$ cat src/rtl/lsu_pkg.sv
// Shared types and constants for the RV32I load/store unit.
package lsu_pkg;

  localparam int LSU_ADDR_W = 10;

  localparam logic [2:0] F3_B  = 3'b000;
  localparam logic [2:0] F3_H  = 3'b001;
  localparam logic [2:0] F3_W  = 3'b010;
  localparam logic [2:0] F3_BU = 3'b100;
  localparam logic [2:0] F3_HU = 3'b101;

  typedef enum logic [2:0] {
    IDLE,
    LOAD,
    RMW_RD,
    WRITE,
    RESP
  } lsu_state_t;

  // Unsigned widths exist only for loads; stores accept B/H/W.
  function automatic logic f3_legal(input logic we, input logic [2:0] f3);
    logic ok;
    case (f3)
      F3_B, F3_H, F3_W: ok = 1'b1;
      F3_BU, F3_HU:     ok = !we;
      default:          ok = 1'b0;
    endcase
    return ok;
  endfunction

endpackage

$ cat src/rtl/lsu_byte_lane.sv
// Combinational lane logic: load extract/extend and sub-word store merge.
module lsu_byte_lane
  import lsu_pkg::*;
(
  input  logic [31:0] mem_word,
  input  logic [31:0] wdata,
  input  logic [2:0]  funct3,
  input  logic [1:0]  offset,
  output logic [31:0] load_data,
  output logic [31:0] store_data
);

  logic [7:0]  byte_sel;
  logic [15:0] half_sel;

  always_comb begin
    // NOTE: every output of a combinational block gets a default before any
    // branch, otherwise a missed path infers a latch.
    byte_sel = mem_word[{offset, 3'b000} +: 8];
    half_sel = offset[1] ? mem_word[31:16] : mem_word[15:0];

    load_data = mem_word;
    case (funct3)
      F3_B:    load_data = {{24{byte_sel[7]}}, byte_sel};
      F3_BU:   load_data = {24'b0, byte_sel};
      F3_H:    load_data = {{16{half_sel[15]}}, half_sel};
      F3_HU:   load_data = {16'b0, half_sel};
      default: load_data = mem_word;
    endcase

    store_data = mem_word;
    case (funct3)
      F3_B: store_data[{offset, 3'b000} +: 8] = wdata[7:0];
      F3_H: begin
        if (offset[1]) store_data[31:16] = wdata[15:0];
        else           store_data[15:0]  = wdata[15:0];
      end
      default: store_data = wdata;
    endcase
  end

endmodule

$ cat src/rtl/load_store_unit.sv
// RV32I load/store unit over a single-word data memory port.
// Define LSU_MISALIGN_CHECK_EN to turn misaligned H/W accesses into error responses.
module load_store_unit
  import lsu_pkg::*;
#(
  parameter int ADDR_W = LSU_ADDR_W
) (
  input  logic              clk,
  input  logic              rst,
  input  logic              req_valid,
  output logic              req_ready,
  input  logic              req_we,
  input  logic [2:0]        req_funct3,
  input  logic [31:0]       req_addr,
  input  logic [31:0]       req_wdata,
  output logic              resp_valid,
  output logic [31:0]       resp_rdata,
  output logic              resp_err,
  output logic [ADDR_W-1:0] mem_address,
  output logic              mem_wr_en,
  output logic [31:0]       mem_wr_data,
  input  logic [31:0]       mem_rd_data
);

  lsu_state_t        state, state_next;
  logic [2:0]        f3_q;
  logic [1:0]        off_q;
  logic [ADDR_W-1:0] addr_q;
  logic [31:0]       wdata_q, wr_data_q, rdata_q;
  logic              err_q;

  logic        accept, req_err;
  logic [1:0]  req_off;
  logic [31:0] load_data, store_data;
  logic        addr_unused;

  // High address bits deliberately alias onto the memory.
  assign addr_unused = ^req_addr[31:ADDR_W+2];

  assign req_ready = (state == IDLE) && !rst;
  assign accept    = req_valid && req_ready;

  always_comb begin
    req_off = req_addr[1:0];
    req_err = !f3_legal(req_we, req_funct3);
`ifdef LSU_MISALIGN_CHECK_EN
    case (req_funct3[1:0])
      2'b01:   if (req_addr[0]) req_err = 1'b1;
      2'b10:   if (req_addr[1:0] != 2'b00) req_err = 1'b1;
      default: ;
    endcase
`else
    case (req_funct3[1:0])
      2'b01:   req_off[0] = 1'b0;
      2'b10:   req_off    = 2'b00;
      default: ;
    endcase
`endif
  end

  always_comb begin
    state_next = state;
    case (state)
      IDLE: begin
        if (accept) begin
          if (req_err)                 state_next = RESP;
          else if (!req_we)            state_next = LOAD;
          else if (req_funct3 == F3_W) state_next = WRITE;
          else                         state_next = RMW_RD;
        end
      end
      LOAD:    state_next = RESP;
      RMW_RD:  state_next = WRITE;
      WRITE:   state_next = RESP;
      RESP:    state_next = IDLE;
      default: state_next = IDLE;
    endcase
  end

  // NOTE: clocked state uses non-blocking assignments so every register
  // samples pre-edge values regardless of process ordering.
  always_ff @(posedge clk) begin
    if (rst) state <= IDLE;
    else     state <= state_next;
  end

  lsu_byte_lane u_byte_lane (
    .mem_word   (mem_rd_data),
    .wdata      (wdata_q),
    .funct3     (f3_q),
    .offset     (off_q),
    .load_data  (load_data),
    .store_data (store_data)
  );

  // Response fields change only on the edge entering RESP, so they hold
  // between responses.
  always_ff @(posedge clk) begin
    if (rst) begin
      f3_q      <= '0;
      off_q     <= '0;
      addr_q    <= '0;
      wdata_q   <= '0;
      wr_data_q <= '0;
      rdata_q   <= '0;
      err_q     <= 1'b0;
    end else begin
      if (accept) begin
        f3_q    <= req_funct3;
        off_q   <= req_off;
        addr_q  <= req_addr[ADDR_W+1:2];
        wdata_q <= req_wdata;
        if (req_we && req_funct3 == F3_W) wr_data_q <= req_wdata;
        if (req_err) begin
          rdata_q <= '0;
          err_q   <= 1'b1;
        end
      end
      case (state)
        LOAD: begin
          rdata_q <= load_data;
          err_q   <= 1'b0;
        end
        RMW_RD: wr_data_q <= store_data;
        WRITE: begin
          rdata_q <= '0;
          err_q   <= 1'b0;
        end
        default: ;
      endcase
    end
  end

  // A reset coinciding with WRITE or RESP suppresses the write and the response.
  assign mem_wr_en   = (state == WRITE) && !rst;
  assign resp_valid  = (state == RESP) && !rst;
  assign mem_address = addr_q;
  assign mem_wr_data = wr_data_q;
  assign resp_rdata  = rdata_q;
  assign resp_err    = err_q;

endmodule

$ cat config.mk
export PLATFORM = asap7
export DESIGN_NAME = load_store_unit
export DESIGN_NICKNAME = d
export VERILOG_FILES = /design/src/rtl/lsu_pkg.sv /design/src/rtl/lsu_byte_lane.sv /design/src/rtl/load_store_unit.sv
export SDC_FILE = /design/constraint.sdc
export NUM_CORES = 1
export LEC_CHECK = 0
export BUFFER_PORTS_ARGS = -buffer_cell BUFx2_ASAP7_75t_R
export CAP_MARGIN = 20
export CORE_MARGIN = 1
export CORE_UTILIZATION = 50
export CORNER = TC
export DETAILED_ROUTE_END_ITERATION = 8
export GPL_TIMING_DRIVEN = 0
export HOLD_SLACK_MARGIN = 8.0
export PLACE_DENSITY = 0.78
export SYNTH_ARGS = -nofsm -noshare
export SYNTH_HDL_FRONTEND = slang
export SYNTH_HIERARCHICAL = 1
export SYNTH_MINIMUM_KEEP_SIZE = 0
export SYNTH_SLANG_ARGS = --single-unit
$ cat constraint.sdc
# times in ps, capacitances in fF
create_clock -name clk -period 260 [get_ports clk]
set_input_delay 0 -clock clk [delete_from_list [all_inputs] [get_ports clk]]
set_output_delay 0 -clock clk [all_outputs]
set_load 0.5 [all_outputs]
# Yosys cells after proc, flatten, opt, wreduce, memory -nomap -nowiden
# Index checks and enable logic that the tools add are counted.
# totals
elab_cells	69
register_bits	115
latchBits	0
ram_bits	0
n_memories	0
out_inout_bits	78
mem_bits_ro	0
inputBits	103
# classes
bitwise	1
reduce_logical	21
add_sub_neg	1
shift	3
mux	20
eq_ne	15
div_mod_pow	0
mul	0
order_cmp	0
# op_table
cell	count
32-bit two-way mux	5
32-bit case mux with 2 select lines	2
32-bit case mux with 4 select lines	1
16-bit two-way mux	3
32-bit bitwise mux	1
8-bit by 7-bit variable shift with 32-bit output (first input constant)	1
32-bit by 6-bit variable part select with 8-bit output	1
8-bit by 7-bit variable part select with 32-bit output	1
3-bit == test (second input constant)	5
3-bit by 1-bit == test with 1-bit output (second input constant)	3
3-bit by 2-bit == test with 1-bit output (second input constant)	3
3-bit zero test	3
3-bit case mux with 3 select lines	1
5-bit negation with 7-bit output	1
3-bit two-way mux	2
2-bit AND reduction	3
2-bit OR reduction	3
3-bit OR reduction	2
1-bit logical AND	5
2-bit nonzero test	2
1-bit two-way mux	3
3-bit by 1-bit inequality test with 1-bit output (second input constant)	1
3-bit nonzero test	1
2-bit by 1-bit == test with 1-bit output (second input constant)	1
6 further kinds	7

# Longest topological paths before layout
# Gate-level depths: netlist (run 1).
# depth
word_depth	6
depth_mapped	11
mapped_depth_nobuf	8

# Cells and area by module
# The synthesis (run 1) kept the hierarchy.
# modules_own_cells
mod	seq_area_each_um2	cells_each	instances	area_per_inst_um2
load_store_unit	33.534	636	1	81.561
lsu_byte_lane	0.000	200	1	21.403

# Worst setup path after synthesis (run 1)
# OpenSTA, ideal clock, no wires.
# synth_timing
path_type	flip-flop to flip-flop
from	register off_q[1]
to	register wr_data_q[13], in the netlist mem_wr_data[13]
setup_time_ps	8.6
stages_incl_launch_ff	12
arrival_ps	274.3
path_buffers	3
synth_period_minus_slack_ps	282.9
slack_ps	-22.9
required_ps	251.4
cell_sequence	DFFHQNx1 INVx1 BUFx6f INVx4 BUFx12f BUFx2 AND3x1 AO21x1 AO222x2 OR3x1 OAI21x1 AOI221x1
# synth_between
elab_chain_len	5
word_cells_on_any_way	7
cone_classes	add/sub: 1; shift: 2; mux: 4
# synth_rtl
item	line_no	text
start, declared	load_store_unit.sv:27	logic [1:0] off_q;
start signal, assigned	load_store_unit.sv:110	off_q <= req_off;
5-bit negation with 7-bit output	lsu_byte_lane.sv:33	F3_B: store_data[{offset, 3'b000} +: 8] = wdata[7:0];
8-bit by 7-bit variable part select with 32-bit output / 8-bit by 7-bit variable shift with 32-bit output (equally long branches)	lsu_byte_lane.sv:33	
32-bit bitwise mux	lsu_byte_lane.sv:33	
32-bit case mux with 2 select lines (*)	lsu_byte_lane.sv:32	case (funct3)
named net store_data[13]	load_store_unit.sv:34	logic [31:0] load_data, store_data;
32-bit two-way mux (*)	load_store_unit.sv:119	case (state)
end signal, assigned	load_store_unit.sv:113	if (req_we && req_funct3 == F3_W) wr_data_q <= req_wdata;
end signal, assigned	load_store_unit.sv:124	RMW_RD: wr_data_q <= store_data;
end, declared	load_store_unit.sv:29	logic [31:0] wdata_q, wr_data_q, rdata_q;
# Mark *: on every way through the listed nets, which the timed path passes. The rest lies on a longest branch.
# A chain may end at the register's enable or synchronous reset.

# Worst setup path in the final report (run 1)
# layout_timing
from	register off_q[1]
to	register wr_data_q[30], in the netlist mem_wr_data[30]
# Same word-level chain as after synthesis.

==> results.sh, run 1 <==
export IMPL_cp_required_ps=333
export IMPL_pwr_share_seq=0.325
export IMPL_netSwitchingPower_uw=471
export IMPL_timing_final_ws_setup_ps=-41.7
export IMPL_synth_most_common_cell="INVx1"
export IMPL_clockBufferDepth=2
export IMPL_grtUsagem3=0.296
export IMPL_critical_path_class="reg -> reg"
export IMPL_skew_ps=8.79
export IMPL_start_kind="flip-flop"
export IMPL_ant_nets=0
export IMPL_m3_length_um=1630
export IMPL_cts_tree="done"
export IMPL_yosysTopAreaCell="DFFHQNx1"
export IMPL_first_global_vias=9360
export IMPL_insertedDiodeCount=0
export IMPL_gr_total_overflow=0
export IMPL_use_m2=0.314
export IMPL_io_pins=181
export IMPL_place_inst=1099
export IMPL_power_density_nw_per_um2=12100
export IMPL_synthesis_area_um2=103
export IMPL_synth_top_area_frac=0.326
export IMPL_globalplace_congestion=0.618
export IMPL_power_share_clock=0.395
export IMPL_fillers=880
export IMPL_routedWlPerCell_um=2.36
export IMPL_maxSlewViolCount=0
export IMPL_synthArstFlopShare=0
export IMPL_grt_busiest_layer="M2"
export IMPL_start_util=0.512
export IMPL_clk_pin_slew_ps=14
export IMPL_tritoncts_num_buffers=17
export IMPL_coreArea_um2=201
export IMPL_violations="negative setup slack"
export IMPL_max_freq_mhz=3320
export IMPL_drt_iter0_markers=383
export IMPL_synth_seq_cells=115
export IMPL_ctsRootBufferMaster="BUFx4"
export IMPL_area_delta_synth_final_pct=46.4
export IMPL_p_total_mw=1.82
export IMPL_rsz0062_at_grt="true"
export IMPL_yosysWarningCount=33
export IMPL_finalCriticalPeriod_ps=302
export IMPL_clock_latency_ps=86
export IMPL_wl_um=3360
export IMPL_rows=52
export IMPL_fin_nets=1411
export IMPL_p_int_mw=1.35
export IMPL_synth_distinct_cells=33
export IMPL_die_y_um=16.4
export IMPL_status="complete, but fails checks"
export IMPL_worst_path_max_fanout=8
export IMPL_holdWs_ps=12.6
export IMPL_multi_input_area_um2=57.9
export IMPL_grt_start_max_net_pins=17
export IMPL_wl_m2_um=1060
export IMPL_die_w_um=16.4
export IMPL_synthCells=836
export IMPL_leakagePower_nw=159
export IMPL_crit_arrival_ps=375
export IMPL_route_detailed_drc=0
export IMPL_seq_area_um2=33.6
export IMPL_comb_power_share=0.280
export IMPL_worstSetupEndpointType="flip-flop"
export IMPL_vias=10558
export IMPL_synth_area_per_cell_um2=0.123
export IMPL_grt_first_pass_wirelength_um=4860
export IMPL_die_area_um2=267
export IMPL_synthTopCellsByCount="125 x INVx1, 115 x DFFHQNx1, 86 x OA211x2, 71 x AND2x2, 60 x BUFx2"
export IMPL_layout_cells_non_filler=1425
export IMPL_relSlewSlack=0.768
export IMPL_io_buffer_count=159
export IMPL_grtUsagem4=0.0469
export IMPL_finalCritPeriodShare=1.16
export IMPL_holdCritPathClass="in -> reg"
export IMPL_cts_htree_levels=4
export IMPL_drt_pass1_iterations=4
export IMPL_cts_sinks=115
export IMPL_syn_num_nets=939
export IMPL_dp_hpwl_um=2100
export IMPL_switching_share=0.258
export IMPL_post_route_util=0.751
export IMPL_ir_drop_v=0.00546
export IMPL_hold_violations=0
export IMPL_drv_cap=0
export IMPL_drive_gt1_frac=0.649
export IMPL_seq_area_frac_synth=0.326
export IMPL_finalSetupViolCount=101
export IMPL_tightest_slew_ps=74.1
export IMPL_grt_usage=0.145
export IMPL_synth_flop_cell="DFFHQNx1"
export IMPL_wl_m4_um=484
export IMPL_routed_via_density=7.41
export IMPL_ys_top_cells_by_area="DFFHQNx1 33%, OA211x2 9.7%, AOI221x1 6.3%"
## logic make-up after synthesis
group,Yosys count,share of synthesized area
compound gates,294,0.361
buf+inv,203,0.119
flops,115,0.326
simple gates,223,0.193
xor+xnor,1,0.00156
## worst max-delay path, stage by stage (launching register included)
cell and delay [ps]:
DFFHQNx1 53, INVx2 17, BUFx2 30, NAND2x1 28, AO21x1 30, AO32x1 34
AO221x1 33, OR3x1 31, OAI21x1 12, AOI221x1 19
## flip-flops by register name (all words and copies together), names as in the netlist
name         count
mem_wr_data     32
resp_rdata      32
wdata_q         32
mem_address     10
f3_q             3
state            3
off_q            2
resp_err         1
## worst paths after layout
path | slack [ps] | end | cells past startpoint | from
setup / recovery | -42 | mem_wr_data[30] | 9 | off_q[1]
hold / removal | 13 | mem_wr_data[29] | 5 | req_funct3[1]
setup reg to reg | -42 | mem_wr_data[30] | 9 | off_q[1]
hold reg to reg | 68 | resp_err | 2 | resp_err
## cells in the final DEF (no fill, tap or decap), types with 2 or more instances in the layout
cell type,netlist,routed
BUFx2,60,442
INVx1,125,116
DFFHQNx1,115,113
OA211x2,86,86
AND2x2,71,71
OR2x2,53,53
OA21x2,37,38
AND3x1,42,37
BUFx3,6,36
OR3x1,35,35
BUFx6f,6,33
OAI21x1,33,33
AOI221x1,32,32
AO21x1,33,32
AO221x1,32,32
BUFx10,0,21
BUFx12f,2,13
AO21x2,12,13
BUFx4f,3,9
AO32x1,9,9
NAND2x1,9,8
INVx2,0,7
AO22x1,7,7
AO222x2,7,7
INVx3,0,4
AND4x1,3,3
NAND2x2,2,3
NOR2x2,0,3
NOR2x1,6,3
BUFx24,0,3
AND3x2,0,3
AOI21x1,2,2
BUFx4,0,2
DFFHQNx2,0,2
AO211x2,2,2
AND3x4,0,2
## power by group through the flow
stage | logic, mW | clock network (mW) | registers [mW]
finish | 0.510 | 0.721 | 0.593
global route | 0.525 | 0.742 | 0.593
CTS | 0.472 | 0.720 | 0.592
detailed placement | 0.376 | 0 | 0.607
global placement | 0.375 | 0 | 0.607
floorplan | 0.284 | 0 | 0.606
## routing by layer
metal	part of all wire	vias to the layer above
M1	-	3908
M2	0.32	5412
M3	0.49	1049
M4	0.14	181
M5	0.053	4
M6	0	4
M7	0.00089	-
## area by class of cell
| class | count | share of cell area |
|---|---|---|
| repair buffers | 455 | 0.235 |
| flip-flops and latches | 115 | 0.223 |
| plain buffers | 74 | 0.0584 |
| well taps | 104 | 0.0201 |
| inverters | 126 | 0.0380 |
| multi-input cells | 519 | 0.384 |
| clock inverters | 2 | 0.000967 |
| clock buffers | 30 | 0.0408 |
## repair_timing
| action | 4_1_cts | 5_1_grt |
|---|---|---|
| pin swaps | 22 | 17 |
| hold endpoints to repair | 114 | 13 |
| setup endpoints to repair | 112 | 110 |
| hold buffers | 234 | 13 |
| cloned | 9 | 3 |
| resized for setup | 60 | 47 |
| setup buffers | 28 | 10 |
## per-stage QoR
| stage | setup TNS (ps) | area, um^2 | worst slack (ps) |
|---|---|---|---|
| 2_1_floorplan | -315 | 103 | -11.3 |
| 3_3_place_gp | -2349 | 118 | -32.7 |
| 3_5_place_dp | -2433 | 118 | -35.2 |
| 4_1_cts | -1302 | 147 | -29.4 |
| 5_1_grt | -2912 | 151 | -44.8 |
| 6_report | -2576 | 151 | -41.7 |
(Power assumes the default switching activity.)
==> run 2, diff against run 1 <==
- GPL_TIMING_DRIVEN: 0 -> not set
==> results.sh, run 2 (synthesized netlist as in run 1, its figures left out) <==
export IMPL_final_common_cell="BUFx2"
export IMPL_place_inst=1079
export IMPL_die_w_um=16.4
export IMPL_clockBufferDepth=2
export IMPL_wl_um=3020
export IMPL_routedWlPerCell_um=2.22
export IMPL_timing_final_ws_setup_ps=-17.8
export IMPL_crit_arrival_ps=347
export IMPL_start_util=0.512
export IMPL_worstSetupEndpointType="flip-flop"
export IMPL_tightest_slew_ps=136
export IMPL_cts_htree_levels=4
export IMPL_finalCritPeriodShare=1.07
export IMPL_skew_ps=5.50
export IMPL_io_buffer_count=160
export IMPL_grt_first_pass_wirelength_um=4570
export IMPL_wl_m4_um=400
export IMPL_grt_start_max_net_pins=83
export IMPL_drt_iter0_markers=259
export IMPL_leakagePower_nw=142
export IMPL_p_total_mw=1.65
export IMPL_rsz0062_at_grt="true"
export IMPL_maxSlewViolCount=0
export IMPL_io_pins=181
export IMPL_tritoncts_num_buffers=17
export IMPL_finalSetupViolCount=55
export IMPL_die_area_um2=267
export IMPL_grt_usage=0.134
export IMPL_cts_sinks=115
export IMPL_fin_nets=1350
export IMPL_coreArea_um2=201
export IMPL_wl_m2_um=994
export IMPL_vias=9912
export IMPL_violations="negative setup slack"
export IMPL_drv_cap=0
export IMPL_final_cell_mix="407 x BUFx2, 118 x INVx1, 115 x DFFHQNx1"
export IMPL_first_global_vias=8951
export IMPL_worst_path_max_fanout=16
export IMPL_holdCritPathClass="in -> reg"
export IMPL_globalplace_congestion=0.579
export IMPL_cp_required_ps=329
export IMPL_layout_cells_non_filler=1363
export IMPL_drive_gt1_frac=0.625
export IMPL_rows=52
export IMPL_start_kind="flip-flop"
export IMPL_dp_hpwl_um=1950
export IMPL_max_freq_mhz=3600
export IMPL_status="complete, but fails checks"
export IMPL_relSlewSlack=0.575
export IMPL_finalCriticalPeriod_ps=278
export IMPL_routed_via_density=7.27
export IMPL_ir_drop_v=0.00537
export IMPL_m3_length_um=1490
export IMPL_ant_nets=0
export IMPL_route_detailed_drc=0
export IMPL_cpMostUsedCell="BUFx6f"
export IMPL_power_density_nw_per_um2=11600
export IMPL_die_y_um=16.4
export IMPL_insertedDiodeCount=0
export IMPL_hold_violations=0
export IMPL_critical_path_class="reg -> reg"
export IMPL_cts_tree="done"
export IMPL_area_delta_synth_final_pct=37.6
export IMPL_cpMaxStageDelayCell="DFFHQNx1"
export IMPL_path_cells="INVx2, BUFx6f, INVx6, AO211x2, AO32x1, BUFx6f, AO21x1, AND2x2, OA21x2"
export IMPL_gr_total_overflow=0
export IMPL_max_stage_delay_ps=53
export IMPL_clock_latency_ps=84
export IMPL_ctsRootBufferMaster="BUFx4"
export IMPL_clk_pin_slew_ps=13
export IMPL_drt_pass1_iterations=4
run 2: cell count changes in the layout (fill, tap and decap cells not counted), moves of 3 or more:
cell,previous run,this run
BUFx12f,13,1
BUFx2,442,407
BUFx3,36,39
BUFx4f,9,5
BUFx6f,33,20
run 2: cell type report:
class                           count  area, um^2
Sequential cell                   115        33.5
Timing Repair Buffer              468        36.6
Clock buffer                       25        4.71
Tap cell                          104        3.03
Multi-Input combinational cell    519        57.7
Clock inverter                      6       0.467
Fill cell                         897        59.2
Inverter                          126        5.69
run 2: final timing paths:
| check | startpoint | to | slack, ps | cells after the start |
|---|---|---|---|---|
| max reg2reg | off_q[1] | resp_rdata[19] | -18 | 9 |
| max | off_q[1] | resp_rdata[19] | -18 | 9 |
| min reg2reg | mem_wr_data[9] | mem_wr_data[9] | 73 | 2 |
| min | req_funct3[2] | f3_q[2] | 11 | 6 |
run 2: layer usage:
metal | track usage | part of all wire | up-vias
M6 | 0 | 0 | 0
M4 | 0.0419 | 0.13 | 152
M7 | 0 | 0 | -
M5 | 0.0447 | 0.046 | 0
M1 | - | - | 3785
M3 | 0.272 | 0.49 | 855
M2 | 0.293 | 0.33 | 5120
run 2: worst max-delay path: cells and delay by family, from the launching register on:
kind | cells | cell delay, ps
and+or+nand+nor | 1 | 21
buffers and inverters | 4 | 81
DFF | 1 | 53
AOI/OAI and AO/OA | 4 | 106
run 2: per-stage QoR:
stage          setup WS, ps   util  TNS (ps)  hold slack [ps]  cell area (um^2)
4_1_cts               -14.9  0.694      -356            -27.9               139
3_5_place_dp          -30.9  0.582     -1331             29.7               117
5_1_grt               -25.5  0.705     -1001             8.16               142
3_3_place_gp          -27.9  0.582     -1259             29.7               117
2_1_floorplan         -11.3      -      -315             14.5               103
6_report              -17.8  0.705      -593             11.1               142
run 2: repair_timing:
item                                    CTS  global route
pin swaps                                 2            17
cloned                                    0             3
hold endpoints to repair                115            26
endpoints found under the setup margin   65            97
setup buffers                             6             0
hold buffers                            224            22
resized for setup                        13            12
run 2: power breakdown:
group | internal [mW] | total [mW] | switching [mW] | leakage [nW]
combinational | 0.241 | 0.451 | 0.210 | 109
clock | 0.376 | 0.606 | 0.229 | 7.42
sequential | 0.579 | 0.592 | 0.0128 | 25.5
==> run 3, diff against run 2 <==
- REMOVE_ABC_BUFFERS: not set -> 1
==> results.sh, run 3 (synthesized netlist as in run 1, its figures left out) <==
export IMPL_status="complete, but fails checks"
export IMPL_violations="negative setup slack"
export IMPL_hold_violations=0
export IMPL_path_buf_inv=3
export IMPL_grt_first_pass_wirelength_um=4720
export IMPL_skew_ps=5.35
export IMPL_grt_start_max_net_pins=83
export IMPL_cp_required_ps=337
export IMPL_drt_pass1_iterations=4
export IMPL_route_detailed_drc=0
export IMPL_cts_tree="done"
export IMPL_layout_cells_non_filler=1393
export IMPL_gr_total_overflow=0
export IMPL_relSlewSlack=0.527
export IMPL_insertedDiodeCount=0
export IMPL_crit_arrival_ps=362
export IMPL_clock_latency_ps=84
export IMPL_r2r_setup_slack_ps=-25
export IMPL_timing_final_ws_setup_ps=-25.1
export IMPL_min_delay_start="mem_rd_data[22]"
export IMPL_final_common_cell="BUFx2"
export IMPL_io_buffer_count=160
export IMPL_wl_um=3250
export IMPL_worstSetupEndpointType="flip-flop"
export IMPL_p_total_mw=1.64
export IMPL_finalCritPeriodShare=1.10
export IMPL_critical_path_class="reg -> reg"
export IMPL_path_cells="INVx2, BUFx6f, AND2x2, AO211x2, AO32x1, BUFx6f, AO21x2, AND2x2, OA21x2"
export IMPL_holdPathStages=6
export IMPL_die_area_um2=267
export IMPL_routedWlPerCell_um=2.34
export IMPL_first_global_vias=9370
export IMPL_start_util=0.512
export IMPL_whs_endpoint="mem_wr_data[22]"
export IMPL_fin_nets=1379
export IMPL_power_density_nw_per_um2=11300
export IMPL_worst_path_max_fanout=16
export IMPL_clk_pin_slew_ps=15
export IMPL_coreArea_um2=201
export IMPL_r2r_start="off_q[1]"
export IMPL_area_delta_synth_final_pct=40.9
export IMPL_max_freq_mhz=3510
export IMPL_post_route_util=0.722
export IMPL_finalCriticalPeriod_ps=285
export IMPL_globalplace_congestion=0.594
export IMPL_cts_htree_levels=4
export IMPL_io_pins=181
export IMPL_cp_startpoint="off_q[1]"
export IMPL_start_kind="flip-flop"
export IMPL_cts_sinks=115
export IMPL_dp_hpwl_um=1900
export IMPL_routed_via_density=7.31
export IMPL_ant_nets=0
export IMPL_drt_iter0_markers=299
export IMPL_final_cell_mix="414 x BUFx2, 118 x INVx1, 115 x DFFHQNx1"
export IMPL_tritoncts_num_buffers=17
export IMPL_maxSlewViolCount=0
export IMPL_tns_ps=-1431
export IMPL_cpMaxStageDelayCell="DFFHQNx1"
export IMPL_ctsRootBufferMaster="BUFx4"
export IMPL_die_y_um=16.4
export IMPL_worstReg2RegEnd="resp_rdata[20]"
export IMPL_die_w_um=16.4
export IMPL_cpLargestDelayFamily="compound AO/OA/AOI/OAI gates"
export IMPL_clockBufferDepth=2
export IMPL_tightest_slew_ps=151
export IMPL_rows=52
export IMPL_holdCritPathClass="in -> reg"
export IMPL_ir_drop_v=0.00419
export IMPL_rsz0062_at_grt="true"
export IMPL_leakagePower_nw=149
export IMPL_dp_slack_ps=-26.5
export IMPL_drive_gt1_frac=0.636
export IMPL_drv_cap=0
export IMPL_finalSetupViolCount=109
export IMPL_max_stage_delay_ps=54
export IMPL_grt_usage=0.138
export IMPL_rr_worst_depth=9
export IMPL_vias=10188
export IMPL_place_inst=1078
-- run 3: changes by cell type in the layout (fill, tap and decap cells not counted), sizes merged --
cell   before  now
INV       132  135
NAND2      11   12
BUF       493  519
-- run 3: layer usage --
metal / up-vias / share of wire / routed length (um) / track usage
M6: 0 / 0 / 0 / 0
M4: 116 / 0.15 / 473 / 0.0452
M7: - / 0 / 0 / 0
M3: 883 / 0.50 / 1630 / 0.291
M1: 3845 / - / - / -
M5: 0 / 0.031 / 100 / 0.0342
M2: 5344 / 0.32 / 1050 / 0.297
-- run 3: area by class of cell --
cell class	instances	area, um^2
Inverter	126	5.76
Timing Repair Buffer	495	39.7
Tap cell	104	3.03
Fill cell	963	55.8
Multi-Input combinational cell	520	58.2
Timing Repair inverter	1	0.0875
Sequential cell	115	33.5
Clock buffer	24	4.14
Clock inverter	8	0.612
-- run 3: what timing repair did --
| item | CTS | global route |
|---|---|---|
| setup buffers | 13 | 13 |
| gates cloned | 2 | 10 |
| pin swaps | 35 | 42 |
| endpoints found under the hold margin | 115 | 20 |
| hold buffers | 228 | 18 |
| resized for setup | 30 | 29 |
| endpoints found under the setup margin | 65 | 77 |
-- run 3: worst max-delay path by stage --
stage                            endpoint  cells after the start
after CTS                 mem_wr_data[13]                     10
after global placement      resp_rdata[8]                      8
after global routing       resp_rdata[20]                      9
after detailed placement  mem_wr_data[30]                      9
after floorplan            mem_wr_data[0]                      3
final                      resp_rdata[20]                      9
-- run 3: through the flow --
step           hold slack (ps)  area, um^2
4_1_cts                  -10.6         141
3_3_place_gp              28.5         117
2_1_floorplan            -3.53        96.3
3_5_place_dp              28.4         117
6_report                  11.1         145
5_1_grt                   8.61         145
-- run 3: worst reg2reg max path: stages (launching register included) --
cell      delay [ps]
DFFHQNx1          54
INVx2             17
BUFx6f            26
AND2x2            23
AO211x2           26
AO32x1            33
BUFx6f            25
AO21x2            33
AND2x2            20
OA21x2            23
-- run 3: report_power, final --
group,leakage (nW),internal (mW),total [mW],switching (mW)
Combinational,117,0.260,0.481,0.220
Sequential,25.5,0.579,0.592,0.0132
Clock,6.65,0.331,0.564,0.233
